<file path="config.mk">
export PLATFORM = asap7
export DESIGN_NAME = alu_writeback_stage
export DESIGN_NICKNAME = d
export VERILOG_FILES = /design/src/rtl/alu_writeback_stage.sv
export SDC_FILE = /design/constraint.sdc
export NUM_CORES = 1
export LEC_CHECK = 0
export BUFFER_PORTS_ARGS = -buffer_cell BUFx2_ASAP7_75t_R
export CORE_UTILIZATION = 28
export CORNER = TC
export DETAILED_ROUTE_END_ITERATION = 8
export PLACE_DENSITY = 0.56
export SYNTH_ARGS = -nofsm -noshare
export SYNTH_HDL_FRONTEND = slang
export SYNTH_SLANG_ARGS = --single-unit
</file>
<file path="constraint.sdc">
# times in ps, capacitances in fF
create_clock -name clk -period 390 [get_ports clk]
set_clock_uncertainty 5 [all_clocks]
set_input_delay 58.5 -clock clk [delete_from_list [all_inputs] [get_ports clk]]
set_output_delay 58.5 -clock clk [all_outputs]
set_load 1 [all_outputs]
</file>
<file path="src/rtl/alu_writeback_stage.sv">
// Writeback stage between the ALU and the register file: buffers ALU results,
// commits flags, counts retirements and latches halt. Define ALU_WB_SKID_EN for a 2-entry skid buffer.

`ifndef OP_NOP
`define OP_NOP 5'h00
`endif
`ifndef OP_ADD
`define OP_ADD 5'h01
`endif
`ifndef OP_SUB
`define OP_SUB 5'h02
`endif
`ifndef OP_AND
`define OP_AND 5'h03
`endif
`ifndef OP_OR
`define OP_OR 5'h04
`endif
`ifndef OP_XOR
`define OP_XOR 5'h05
`endif
`ifndef OP_HLT
`define OP_HLT 5'h1F
`endif

module alu_writeback_stage #(
    parameter int DATA_W   = 32,
    parameter int REG_W    = 5,
    parameter int OPCODE_W = 5
) (
    input  logic                clk,
    input  logic                reset,
    input  logic                in_valid,
    output logic                in_ready,
    input  logic [DATA_W-1:0]   resultado,
    input  logic                alu_c,
    input  logic                alu_s,
    input  logic                alu_o,
    input  logic                alu_z,
    input  logic [OPCODE_W-1:0] opcode,
    input  logic [REG_W-1:0]    rd,
    output logic                wb_valid,
    input  logic                wb_ready,
    output logic                wb_we,
    output logic [REG_W-1:0]    wb_rd,
    output logic [DATA_W-1:0]   wb_data,
    output logic [3:0]          flags,
    output logic                halted,
    output logic [31:0]         retired
);

    // Handshakes: a transfer happens at a rising edge where valid && ready are both 1;
    // a producer holding valid keeps its payload stable until that edge.

    typedef struct packed {
        logic [DATA_W-1:0]   data;
        logic [REG_W-1:0]    rd;
        logic [OPCODE_W-1:0] op;
        logic [3:0]          fl;
    } entry_t;

    function automatic logic is_hlt(input logic [OPCODE_W-1:0] op);
        return op == OPCODE_W'(`OP_HLT);
    endfunction

    function automatic logic writes_back(input logic [OPCODE_W-1:0] op);
        return !(op == OPCODE_W'(`OP_NOP) || is_hlt(op));
    endfunction

    entry_t     in_entry;
    entry_t     head;
    logic       accept;
    logic       retire;
    logic       hlt_pending;
    logic       halted_q;
    logic       hlt_pending_nxt;
    logic       halted_nxt;
    logic [3:0] flags_q;
    logic [31:0] retired_q;

    assign in_entry = {resultado, rd, opcode, alu_c, alu_s, alu_o, alu_z};
    assign accept   = in_valid && in_ready;

    assign wb_we   = writes_back(head.op);
    assign wb_rd   = head.rd;
    assign wb_data = head.data;
    assign flags   = flags_q;
    assign halted  = halted_q;
    assign retired = retired_q;

    // A retiring HLT is always the youngest entry, so it cannot coincide with accepting one.
    always_comb begin
        hlt_pending_nxt = hlt_pending;
        halted_nxt      = halted_q;
        if (accept && is_hlt(in_entry.op))
            hlt_pending_nxt = 1'b1;
        if (retire && is_hlt(head.op)) begin
            hlt_pending_nxt = 1'b0;
            halted_nxt      = 1'b1;
        end
    end

    always_ff @(posedge clk) begin
        if (reset) begin
            hlt_pending <= 1'b0;
            halted_q    <= 1'b0;
            flags_q     <= 4'b0000;
            retired_q   <= 32'd0;
        end else begin
            hlt_pending <= hlt_pending_nxt;
            halted_q    <= halted_nxt;
            if (retire) begin
                if (writes_back(head.op))
                    flags_q <= head.fl;
                if (retired_q != 32'hFFFF_FFFF)
                    retired_q <= retired_q + 32'd1;
            end
        end
    end

`ifdef ALU_WB_SKID_EN

    // slot0 is always the head; slot1 holds the younger entry when two are buffered.
    entry_t     slot0;
    entry_t     slot1;
    logic [1:0] count;
    logic [1:0] count_nxt;
    logic       in_ready_q;

    assign wb_valid  = (count != 2'd0);
    assign head      = slot0;
    assign retire    = wb_valid && wb_ready;
    assign count_nxt = count + 2'(accept) - 2'(retire);
    assign in_ready  = in_ready_q && !reset;

    always_ff @(posedge clk) begin
        if (reset) begin
            count      <= 2'd0;
            in_ready_q <= 1'b1;
        end else begin
            count      <= count_nxt;
            in_ready_q <= (count_nxt != 2'd2) && !hlt_pending_nxt && !halted_nxt;
        end
    end

    always_ff @(posedge clk) begin
        case ({accept, retire})
            2'b10: begin
                if (count == 2'd0)
                    slot0 <= in_entry;
                else
                    slot1 <= in_entry;
            end
            2'b01: slot0 <= slot1;
            2'b11: begin
                if (count == 2'd1) begin
                    slot0 <= in_entry;
                end else begin
                    slot0 <= slot1;
                    slot1 <= in_entry;
                end
            end
            default: ;
        endcase
    end

`else

    entry_t slot;
    logic   full;

    assign wb_valid = full;
    assign head     = slot;
    assign retire   = full && wb_ready;
    // Accepting into a slot that is retiring this same edge keeps one bundle per cycle.
    assign in_ready = (!full || wb_ready) && !hlt_pending && !halted_q && !reset;

    always_ff @(posedge clk) begin
        if (reset)
            full <= 1'b0;
        else if (accept)
            full <= 1'b1;
        else if (retire)
            full <= 1'b0;
    end

    always_ff @(posedge clk) begin
        if (accept)
            slot <= in_entry;
    end

`endif

endmodule
</file>
==> impl_metrics.csv, run 1 <==
group,metric,value,unit
worst_setup_path,cpPeakStageDelay,70,ps
die,io-pin-count,127,
yosys,syn-instance-count,484,
detailed_routing,wl_m4,129,µm
clock_network,cts-resized-gates,0,
die,die_w,16.4,µm
worst_hold_path,hold_depth,2,
worst_setup_path,worst-endpoint-arrival,292,ps
die,dieHeight,16.4,µm
detailed_routing,via_per_inst,6.26,
place,placed_cell_area,67.1,µm²
detailed_routing,drtIter0Drc,93,
global_routing,grt_overflow,0,
worst_setup_path,r2r_cells,6,
clock_network,cts_setup_buffers,0,
finish,fin_util,33.7,%
pwr,p_sw_share,25.4,%
pwr,pwr-share-comb,15.2,%
worst_setup_path,slowest_stage,"DFFHQNx1",
clock_network,hold_buffers,0,
sta,setup_viol_count_final,0,
place,place.gp.congestion,0.532,
pwr,vdd_drop_max,1780,µV
detailed_routing,routed_wl,1280,µm
status,outcome,"finished clean",
yosys,synth.area.top_cells,"DFFHQNx1 (42%), AO21x1 (9.1%), AND3x1 (8.7%)",
global_routing,gr-usage-all-layers,5.81,%
die,start_util,28.4,%
yosys,syn-num-nets,534,
yosys,synthFlopType,"DFFHQNx1",
sta,rsz0062_at_grt,"no",
worst_setup_path,reg2reg_slack,35,ps
clock_network,clk_pin_slew,28,ps
worst_setup_path,worstSetupStartpointType,"flop",
finish,stdcell_count,683,
finish,final_cell_area,69.4,µm²
yosys,synth_area_per_cell,0.121,µm²
global_routing,grt_pass1_vias,4226,
global_routing,grt_max_degree,39,
clock_network,cts_made_buffers,9,
worst_setup_path,cp_cell_sequence,"OR2x2, AND4x1, BUFx3, BUFx2",
worst_setup_path,critical_path_buf_inv_count,2,
finish,syn_to_final_growth,18.9,%
sta,worst_pin_slew,107,ps
pwr,power_frac_clock,34.2,%
detailed_routing,drtAntennaViolNets,0,
die,design.core.area,206,µm²
clock_network,cts-root-buf,"BUFx4",
yosys,async_reset_ff_share,0,%
die,dieArea,270,µm²
yosys,yosys.area.top_type_share,42.5,%
finish,drive_above_1_share,32.2,%
clock_network,clock_path_buffers,2,
detailed_routing,m3_length,564,µm
global_routing,grt_pass1_wl,2010,µm
yosys,yosysSeqAreaShare,42.5,%
place,dp_hpwl,959,µm
clock_network,cts.htree.levels,3,
detailed_routing,drc,0,
detailed_routing,drt-pass1-iter-count,3,
worst_setup_path,crit_family,"buffers and inverters",
place,placedCellCount,667,
sta,final.min_clock_period,355,ps
worst_setup_path,path_max_fanout,38,
die,rows,53,
place,port_buffers,126,
detailed_routing,post_drt_wl_per_cell,1.87,µm
sta,post-route-period-util,91.1,%
pwr,power.switching,150,µW
clock_network,cts_sinks,85,
worst_setup_path,end_kind,"primary output",
clock_network,cts_tree,"done",
pwr,p_leak,61.0,nW
sta,setup_tns,0,ps
sta,fmax,2.82,GHz
sta,hold_violations,0,
yosys,syn_area,58.4,µm²
detailed_routing,drt-m2-wl,514,µm
sta,slew_headroom,66.7,%
yosys,yosysTopAreaCell,"DFFHQNx1",
pwr,seqPwrFrac,50.6,%
worst_setup_path,r2r_end,"retired[3]",
sta,whs,5.97,ps
worst_hold_path,hold_end,"head[2]",
yosys,synth.most_common_cell,"DFFHQNx1",
pwr,p_per_area,8480,mW/mm²
worst_setup_path,crit_required,327,ps
worst_setup_path,worstReg2RegStart,"retired[2]",
yosys,yosysWarningCount,1,
yosys,synth_cell_types,28,
worst_hold_path,hold_class,"input pin to flop",
yosys,ys_seq_elements,85,
worst_setup_path,worstSetupPathType,"flop to primary output",
finish,diodes,0,
worst_hold_path,hold_start,"alu_s",
yosys,ys_top_cells_by_count,"DFFHQNx1 (85), INVx1 (84), AO21x1 (61)",
flow_run,cap_violations,0,
detailed_routing,vias,4275,
pwr,p_int,438,µW
sta,drv_slew,0,
clock_network,clkLatencyLatePin,66,ps
finish,nNetsFinal,622,
per-stage QoR:
step / worst slack [ps] / power (mW)
floorplan: 28.8 / 0.381
detailed placement: 37.9 / 0.399
global placement: 39.1 / 0.399
global route: 19.4 / 0.608
finish: 34.9 / 0.588
CTS: 28.6 / 0.595
placed cells by master, fill, tap and decap left out, types with 4 or more instances in the layout:
| cell type | count |
|---|---|
| BUFx2 | 126 |
| DFFHQNx1 | 85 |
| INVx1 | 84 |
| AO21x1 | 61 |
| AND3x1 | 58 |
| NOR2x1 | 24 |
| OR3x1 | 13 |
| NAND2x1 | 12 |
| AND4x1 | 10 |
| OR4x1 | 10 |
| BUFx3 | 10 |
| BUFx4 | 9 |
| OA211x2 | 8 |
| AOI211x1 | 8 |
| AND2x2 | 7 |
| AOI21x1 | 7 |
| OR2x2 | 6 |
| AND5x1 | 6 |
| OA21x2 | 5 |
| OR5x1 | 4 |
| NOR3x1 | 4 |
worst reg2reg max path, stage delays in order, from the launching register on:
cell and delay (ps):
DFFHQNx1 68, OR5x1 54, OR5x1 53, OR4x2 72, BUFx6f 35, NAND2x1 24, OA211x2 32
power groups by stage:
stage               logic, mW  registers, mW  clock network (mW)
floorplan              0.0726          0.308                   0
global placement       0.0900          0.309                   0
detailed placement     0.0901          0.309                   0
CTS                    0.0906          0.298               0.206
global route           0.0950          0.299               0.214
finish                 0.0893          0.298               0.201
sequential cells by signal (all words and copies together) (netlist names):
register     count
hlt_pending      1
wb_rd            5
head             9
wb_valid         1
halted           1
flags            4
retired         32
wb_data         32
cell type report:
cell class	instances	area (µm²)
Clock buffer	12	1.91
Clock inverter	4	0.394
Fill cell	960	136
Inverter	84	3.67
Multi-Input combinational cell	254	25.2
Sequential cell	85	24.8
Tap cell	106	3.09
Timing Repair Buffer	138	10.4
per-layer routing:
metal / track usage [%] / up-vias / share of wire, %
M1: - / 1751 / -
M2: 12.9 / 2195 / 40
M3: 10.7 / 252 / 44
M4: 2.64 / 77 / 10
M5: 2.47 / 0 / 5.4
M6: 0 / 0 / 0
M7: 0 / - / 0
how the worst max path moves through the flow:
| stage | from | to | slack, ps | cells past startpoint |
|---|---|---|---|---|
| after global placement | retired[2] | retired[1] | 39 | 6 |
| after detailed placement | retired[2] | retired[1] | 38 | 6 |
| after CTS | wb_valid | in_ready | 29 | 4 |
| after floorplan | retired[0] | retired[1] | 29 | 7 |
| final | wb_valid | in_ready | 35 | 4 |
| after global routing | wb_valid | in_ready | 19 | 4 |
cells by family after synthesis:
family | Yosys count | share of synthesized area [%]
buf+inv | 145 | 14.4
flops | 85 | 42.5
compound gates | 94 | 16.9
simple gates | 160 | 26.2
Note: power is estimated with default switching activity, not from simulation.
==> run 2: changes to the inputs <==
--- a/config.mk
+++ b/config.mk
@@ -6,10 +6,10 @@
 export NUM_CORES = 1
 export LEC_CHECK = 0
 export BUFFER_PORTS_ARGS = -buffer_cell BUFx2_ASAP7_75t_R
-export CORE_UTILIZATION = 28
+export CORE_UTILIZATION = 35
 export CORNER = TC
 export DETAILED_ROUTE_END_ITERATION = 8
-export PLACE_DENSITY = 0.56
+export PLACE_DENSITY = 0.64
 export SYNTH_ARGS = -nofsm -noshare
 export SYNTH_HDL_FRONTEND = slang
 export SYNTH_SLANG_ARGS = --single-unit
==> constraint.sdc (replaced) <==
# times in ps, capacitances in fF
create_clock -name clk -period 390 [get_ports clk]
set_clock_uncertainty 5 [all_clocks]
set_input_delay 0 -clock clk [delete_from_list [all_inputs] [get_ports clk]]
set_output_delay 0 -clock clk [all_outputs]
set_load 1 [all_outputs]
==> run 2 against run 1 <==
  * Clock-buffer cell count decreased by 1
  * Sequential share of layout area decreased by 4.5 points
  * First-iteration DRC count decreased by 6.5%
  * Register-to-register slack got worse by 7 ps
  * Largest cell class unchanged
  * Global-route usage increased by 1.9 points
  * Non-clock buffer count increased by 154
  * Critical path type is now flop to flop
  * Setup slack got worse by 6.0 ps
  * Combinational power increased by 33%
  * Largest power group unchanged
  * Critical endpoint is now retired[8]
  * Core utilization increased by 15 points
  * Sequential power about the same
  * Sequential cell count unchanged
==> impl_metrics.csv, run 2 (synthesized netlist as in run 1, its figures left out) <==
group,metric,value,unit
detailed_routing,drt-pass1-iter-count,3,
pwr,power.total,566,µW
finish,syn_to_final_growth,36.1,%
sta,hold_violations,0,
die,dieArea,222,µm²
clock_network,cts_tree,"done",
sta,slew_headroom,67.5,%
pwr,vdd_drop_max,2130,µV
global_routing,gr-usage-all-layers,7.70,%
clock_network,hold_buffers,135,
worst_setup_path,worstSetupPathType,"flop to flop",
die,start_util,35.8,%
detailed_routing,via_per_inst,6.24,
sta,rsz0062_at_grt,"no",
sta,setup_viol_count_final,0,
finish,drive_above_1_share,46.5,%
sta,post-route-period-util,92.6,%
sta,fmax,2.77,GHz
clock_network,clk_pin_slew,25,ps
place,place.gp.congestion,0.546,
finish,mostFrequentLayoutCells,"BUFx2 (282), DFFHQNx1 (85), INVx1 (84), AO21x1 (61), AND3x1 (58)",
detailed_routing,post_drt_wl_per_cell,1.75,µm
worst_setup_path,slowest_stage,"OR5x1",
place,placed_cell_area,66.6,µm²
worst_setup_path,cpPeakStageDelay,68,ps
finish,final_cell_area,79.5,µm²
sta,whs,2.76,ps
clock_network,cts-resized-gates,0,
sta,final.min_clock_period,361,ps
pwr,p_leak,71.6,nW
clock_network,cts_sinks,85,
worst_setup_path,worstSetupStartpointType,"flop",
status,outcome,"finished clean",
finish,nNetsFinal,776,
clock_network,clkLatencyLatePin,66,ps
worst_setup_path,worst-endpoint-arrival,411,ps
die,die_w,14.9,µm
clock_network,cts_setup_buffers,0,
sta,drv_slew,0,
detailed_routing,vias,5145,
worst_hold_path,hold_class,"input pin to flop",
finish,layout_commonest_cell,"BUFx2",
detailed_routing,drtIter0Drc,87,
place,port_buffers,126,
global_routing,grt_max_degree,39,
worst_setup_path,cp_cell_sequence,"OR5x1, OR5x1, OR4x2, BUFx6f, NAND2x1, AND3x2",
die,dieHeight,14.9,µm
detailed_routing,routed_wl,1440,µm
clock_network,cts-root-buf,"BUFx4",
place,dp_hpwl,931,µm
detailed_routing,drc,0,
clock_network,cts.htree.levels,3,
worst_setup_path,path_max_fanout,17,
sta,setup_tns,0,ps
finish,diodes,0,
global_routing,grt_overflow,0,
flow_run,cap_violations,0,
worst_setup_path,end_kind,"flop",
global_routing,grt_pass1_wl,2270,µm
clock_network,cts_made_buffers,9,
detailed_routing,drtAntennaViolNets,0,
sta,worst_pin_slew,104,ps
pwr,p_per_area,7130,mW/mm²
die,rows,47,
finish,fin_util,48.7,%
worst_setup_path,cpMostUsedCell,"OR5x1",
global_routing,grt_pass1_vias,4944,
die,design.core.area,163,µm²
worst_setup_path,crit_required,440,ps
die,io-pin-count,127,
clock_network,clock_path_buffers,2,
## run 2: power breakdown
part	internal, mW	switching, mW
Clock	0.0552	0.0931
Combinational	0.0672	0.0523
Sequential	0.289	0.00973
## run 2: stage by stage
| stage | setup WS (ps) | instances |
|---|---|---|
| 2_1_floorplan | 28.8 | 484 |
| 3_3_place_gp | 34.6 | 654 |
| 3_5_place_dp | 28.2 | 654 |
| 4_1_cts | 28.3 | 805 |
| 5_1_grt | 20.0 | 825 |
| 6_report | 28.9 | 825 |
## run 2: critical path: cells and delay by family (launching register included)
family                 cells  cell delay, ps
and+or+nand+nor            5             239
buffers and inverters      1              34
DFF                        1              67
## run 2: metal layers
metal	up-vias	wire, µm	GRT usage [%]
M2	2680	546	16.7
M6	0	0	0
M3	333	689	15.3
M7	-	0	0
M4	71	145	2.86
M1	2059	-	-
M5	2	62	2.74
## run 2: area by class of cell
cell class              count  area, µm²
well taps                  94       2.74
clock inverters             5      0.423
clock buffers              11       1.11
fillers                   756       83.6
repair buffers            292       21.6
multi-input cells         254       25.2
flip-flops and latches     85       24.8
inverters                  84       3.67
## run 2: path summary, 6_finish.rpt
check                           startpoint          to  slack, ps  cells past startpoint
worst max-delay path            retired[2]  retired[8]         29                      6
worst min-delay path              wb_ready      halted          3                      5
worst max register to register  retired[2]  retired[8]         29                      6
worst min register to register      halted      halted         51                      1
==> run 3: changes to the inputs <==
--- a/config.mk
+++ b/config.mk
@@ -5,11 +5,12 @@
 export SDC_FILE = /design/constraint.sdc
 export NUM_CORES = 1
 export LEC_CHECK = 0
-export BUFFER_PORTS_ARGS = -buffer_cell BUFx2_ASAP7_75t_R
 export CORE_UTILIZATION = 35
 export CORNER = TC
 export DETAILED_ROUTE_END_ITERATION = 8
-export PLACE_DENSITY = 0.64
+export DONT_BUFFER_PORTS = 1
+export HOLD_SLACK_MARGIN = 10.0
+export PLACE_DENSITY = 0.57
 export SYNTH_ARGS = -nofsm -noshare
 export SYNTH_HDL_FRONTEND = slang
 export SYNTH_SLANG_ARGS = --single-unit
==> run 3 against run 2 <==
  * The flow now finishes with violations (negative hold slack)
  * Sequential cell count unchanged
  * Maximum frequency shrank 0.73%
  * Cell count shrank 5.0%
  * Core utilization decreased by 1.5 points
  * Via count down 3.8%
  * Routed wire length up 6.3%
  * Combinational power grew 3%
  * Power up 7.4%
  * Clock-buffer cell count is 1 higher
  * Die area stayed put
  * First-iteration DRC count down 10%
  * Largest cell class unchanged
==> impl_metrics.csv, run 3 (synthesized netlist as in run 1, its figures left out) <==
group,metric,value,unit
flow_run,cap_violations,0,
sta,post-route-period-util,93.3,%
clock_network,clock_path_buffers,2,
clock_network,clkLatencyLatePin,66,ps
place,placedCellCount,525,
finish,fin_util,47.3,%
detailed_routing,drtAntennaViolNets,0,
die,dieArea,222,µm²
finish,nNetsFinal,735,
pwr,power.total,608,µW
die,io-pin-count,127,
status,outcome,"finished with violations",
clock_network,cts-resized-gates,0,
finish,drive_above_1_share,43.3,%
finish,syn_to_final_growth,32.1,%
sta,final.min_clock_period,364,ps
worst_setup_path,worstSetupStartpointType,"flop",
clock_network,cts-root-buf,"BUFx4",
place,dp_hpwl,862,µm
worst_hold_path,hold_class,"input pin to flop",
clock_network,clk_pin_slew,27,ps
global_routing,m4_usage,3.56,%
detailed_routing,drt-pass1-iter-count,3,
worst_setup_path,worst-endpoint-arrival,413,ps
clock_network,hold_buffers,111,
detailed_routing,vias,4952,
pwr,vdd_drop_max,2140,µV
die,dieHeight,14.9,µm
sta,worst_pin_slew,146,ps
die,design.core.area,163,µm²
finish,stdcell_count,784,
sta,slew_headroom,54.4,%
sta,drv_slew,0,
die,rows,47,
global_routing,grt_busiest_layer,"M2",
sta,rsz0062_at_grt,"no",
status,violations,"negative hold slack",
global_routing,use_m2,14.4,%
finish,mostFrequentLayoutCells,"BUFx2 (243), DFFHQNx1 (85), INVx1 (84), AO21x1 (61), AND3x1 (58)",
finish,diodes,0,
sta,setup_tns,0,ps
global_routing,grt_max_degree,39,
place,place.gp.congestion,0.544,
clock_network,cts_sinks,85,
pwr,p_per_area,7890,mW/mm²
worst_setup_path,crit_required,439,ps
sta,hold_violations,1,
global_routing,grt_pass1_vias,4115,
global_routing,gr-usage-all-layers,6.94,%
worst_setup_path,end_kind,"flop",
detailed_routing,post_drt_wl_per_cell,1.96,µm
global_routing,grt_overflow,0,
place,port_buffers,0,
die,start_util,35.8,%
sta,fmax,2.75,GHz
clock_network,cts.htree.levels,3,
sta,whs,-2.31,ps
detailed_routing,drtIter0Drc,78,
detailed_routing,via_per_inst,6.32,
global_routing,grt_pass1_wl,2000,µm
worst_setup_path,worstSetupPathType,"flop to flop",
detailed_routing,routed_wl,1540,µm
clock_network,cts_setup_buffers,0,
detailed_routing,drc,0,
pwr,p_leak,66.8,nW
global_routing,grtUsagem3,13.3,%
die,die_w,14.9,µm
sta,setup_viol_count_final,0,
worst_setup_path,path_max_fanout,21,
clock_network,cts_tree,"done",
clock_network,cts_made_buffers,9,
finish,layout_commonest_cell,"BUFx2",
run 3: per-layer routing:
layer | part of all wire [%] | wire length, µm | vias up
M7 | 0 | 0 | -
M6 | 0 | 0 | 0
M5 | 5.6 | 86 | 0
M4 | 12 | 184 | 88
M3 | 50 | 761 | 338
M2 | 33 | 502 | 2549
M1 | - | - | 1977
run 3: path summary, 6_finish.rpt:
| check | cells past startpoint | slack (ps) | start | to |
|---|---|---|---|---|
| setup / recovery | 6 | 26 | retired[2] | retired[8] |
| hold / removal | 5 | -2 | resultado[3] | wb_data[3] |
| hold reg to reg | 1 | 54 | flags[3] | flags[3] |
| setup reg to reg | 6 | 26 | retired[2] | retired[8] |
run 3: metrics by stage:
| stage | area [µm²] | setup WS, ps |
|---|---|---|
| floorplan | 58.4 | 28.8 |
| global placement | 57.1 | 33.4 |
| detailed placement | 57.1 | 28.3 |
| CTS | 67.4 | 26.5 |
| global route | 77.1 | 17.1 |
| finish | 77.1 | 26.2 |
run 3: area by class of cell:
type	count	area, µm²
Clock buffer	12	1.68
Inverter	84	3.67
Fill cell	760	86.0
Multi-Input combinational cell	254	25.2
Tap cell	94	2.74
Timing Repair Buffer	251	18.4
Sequential cell	85	24.8
Clock inverter	4	0.612
run 3: worst max-delay path, cell delays in order (launching register included):
cell      delay (ps)
DFFHQNx1          68
OR5x1             68
OR5x1             56
OR4x2             48
BUFx3             40
NAND2x1           30
AND3x2            31
run 3: report_power, final:
group / switching (mW) / total (mW) / internal (mW)
registers: 0.00950 / 0.298 / 0.289
clock network: 0.0977 / 0.187 / 0.0888
logic: 0.0545 / 0.123 / 0.0688
total: 0.162 / 0.608 / 0.447
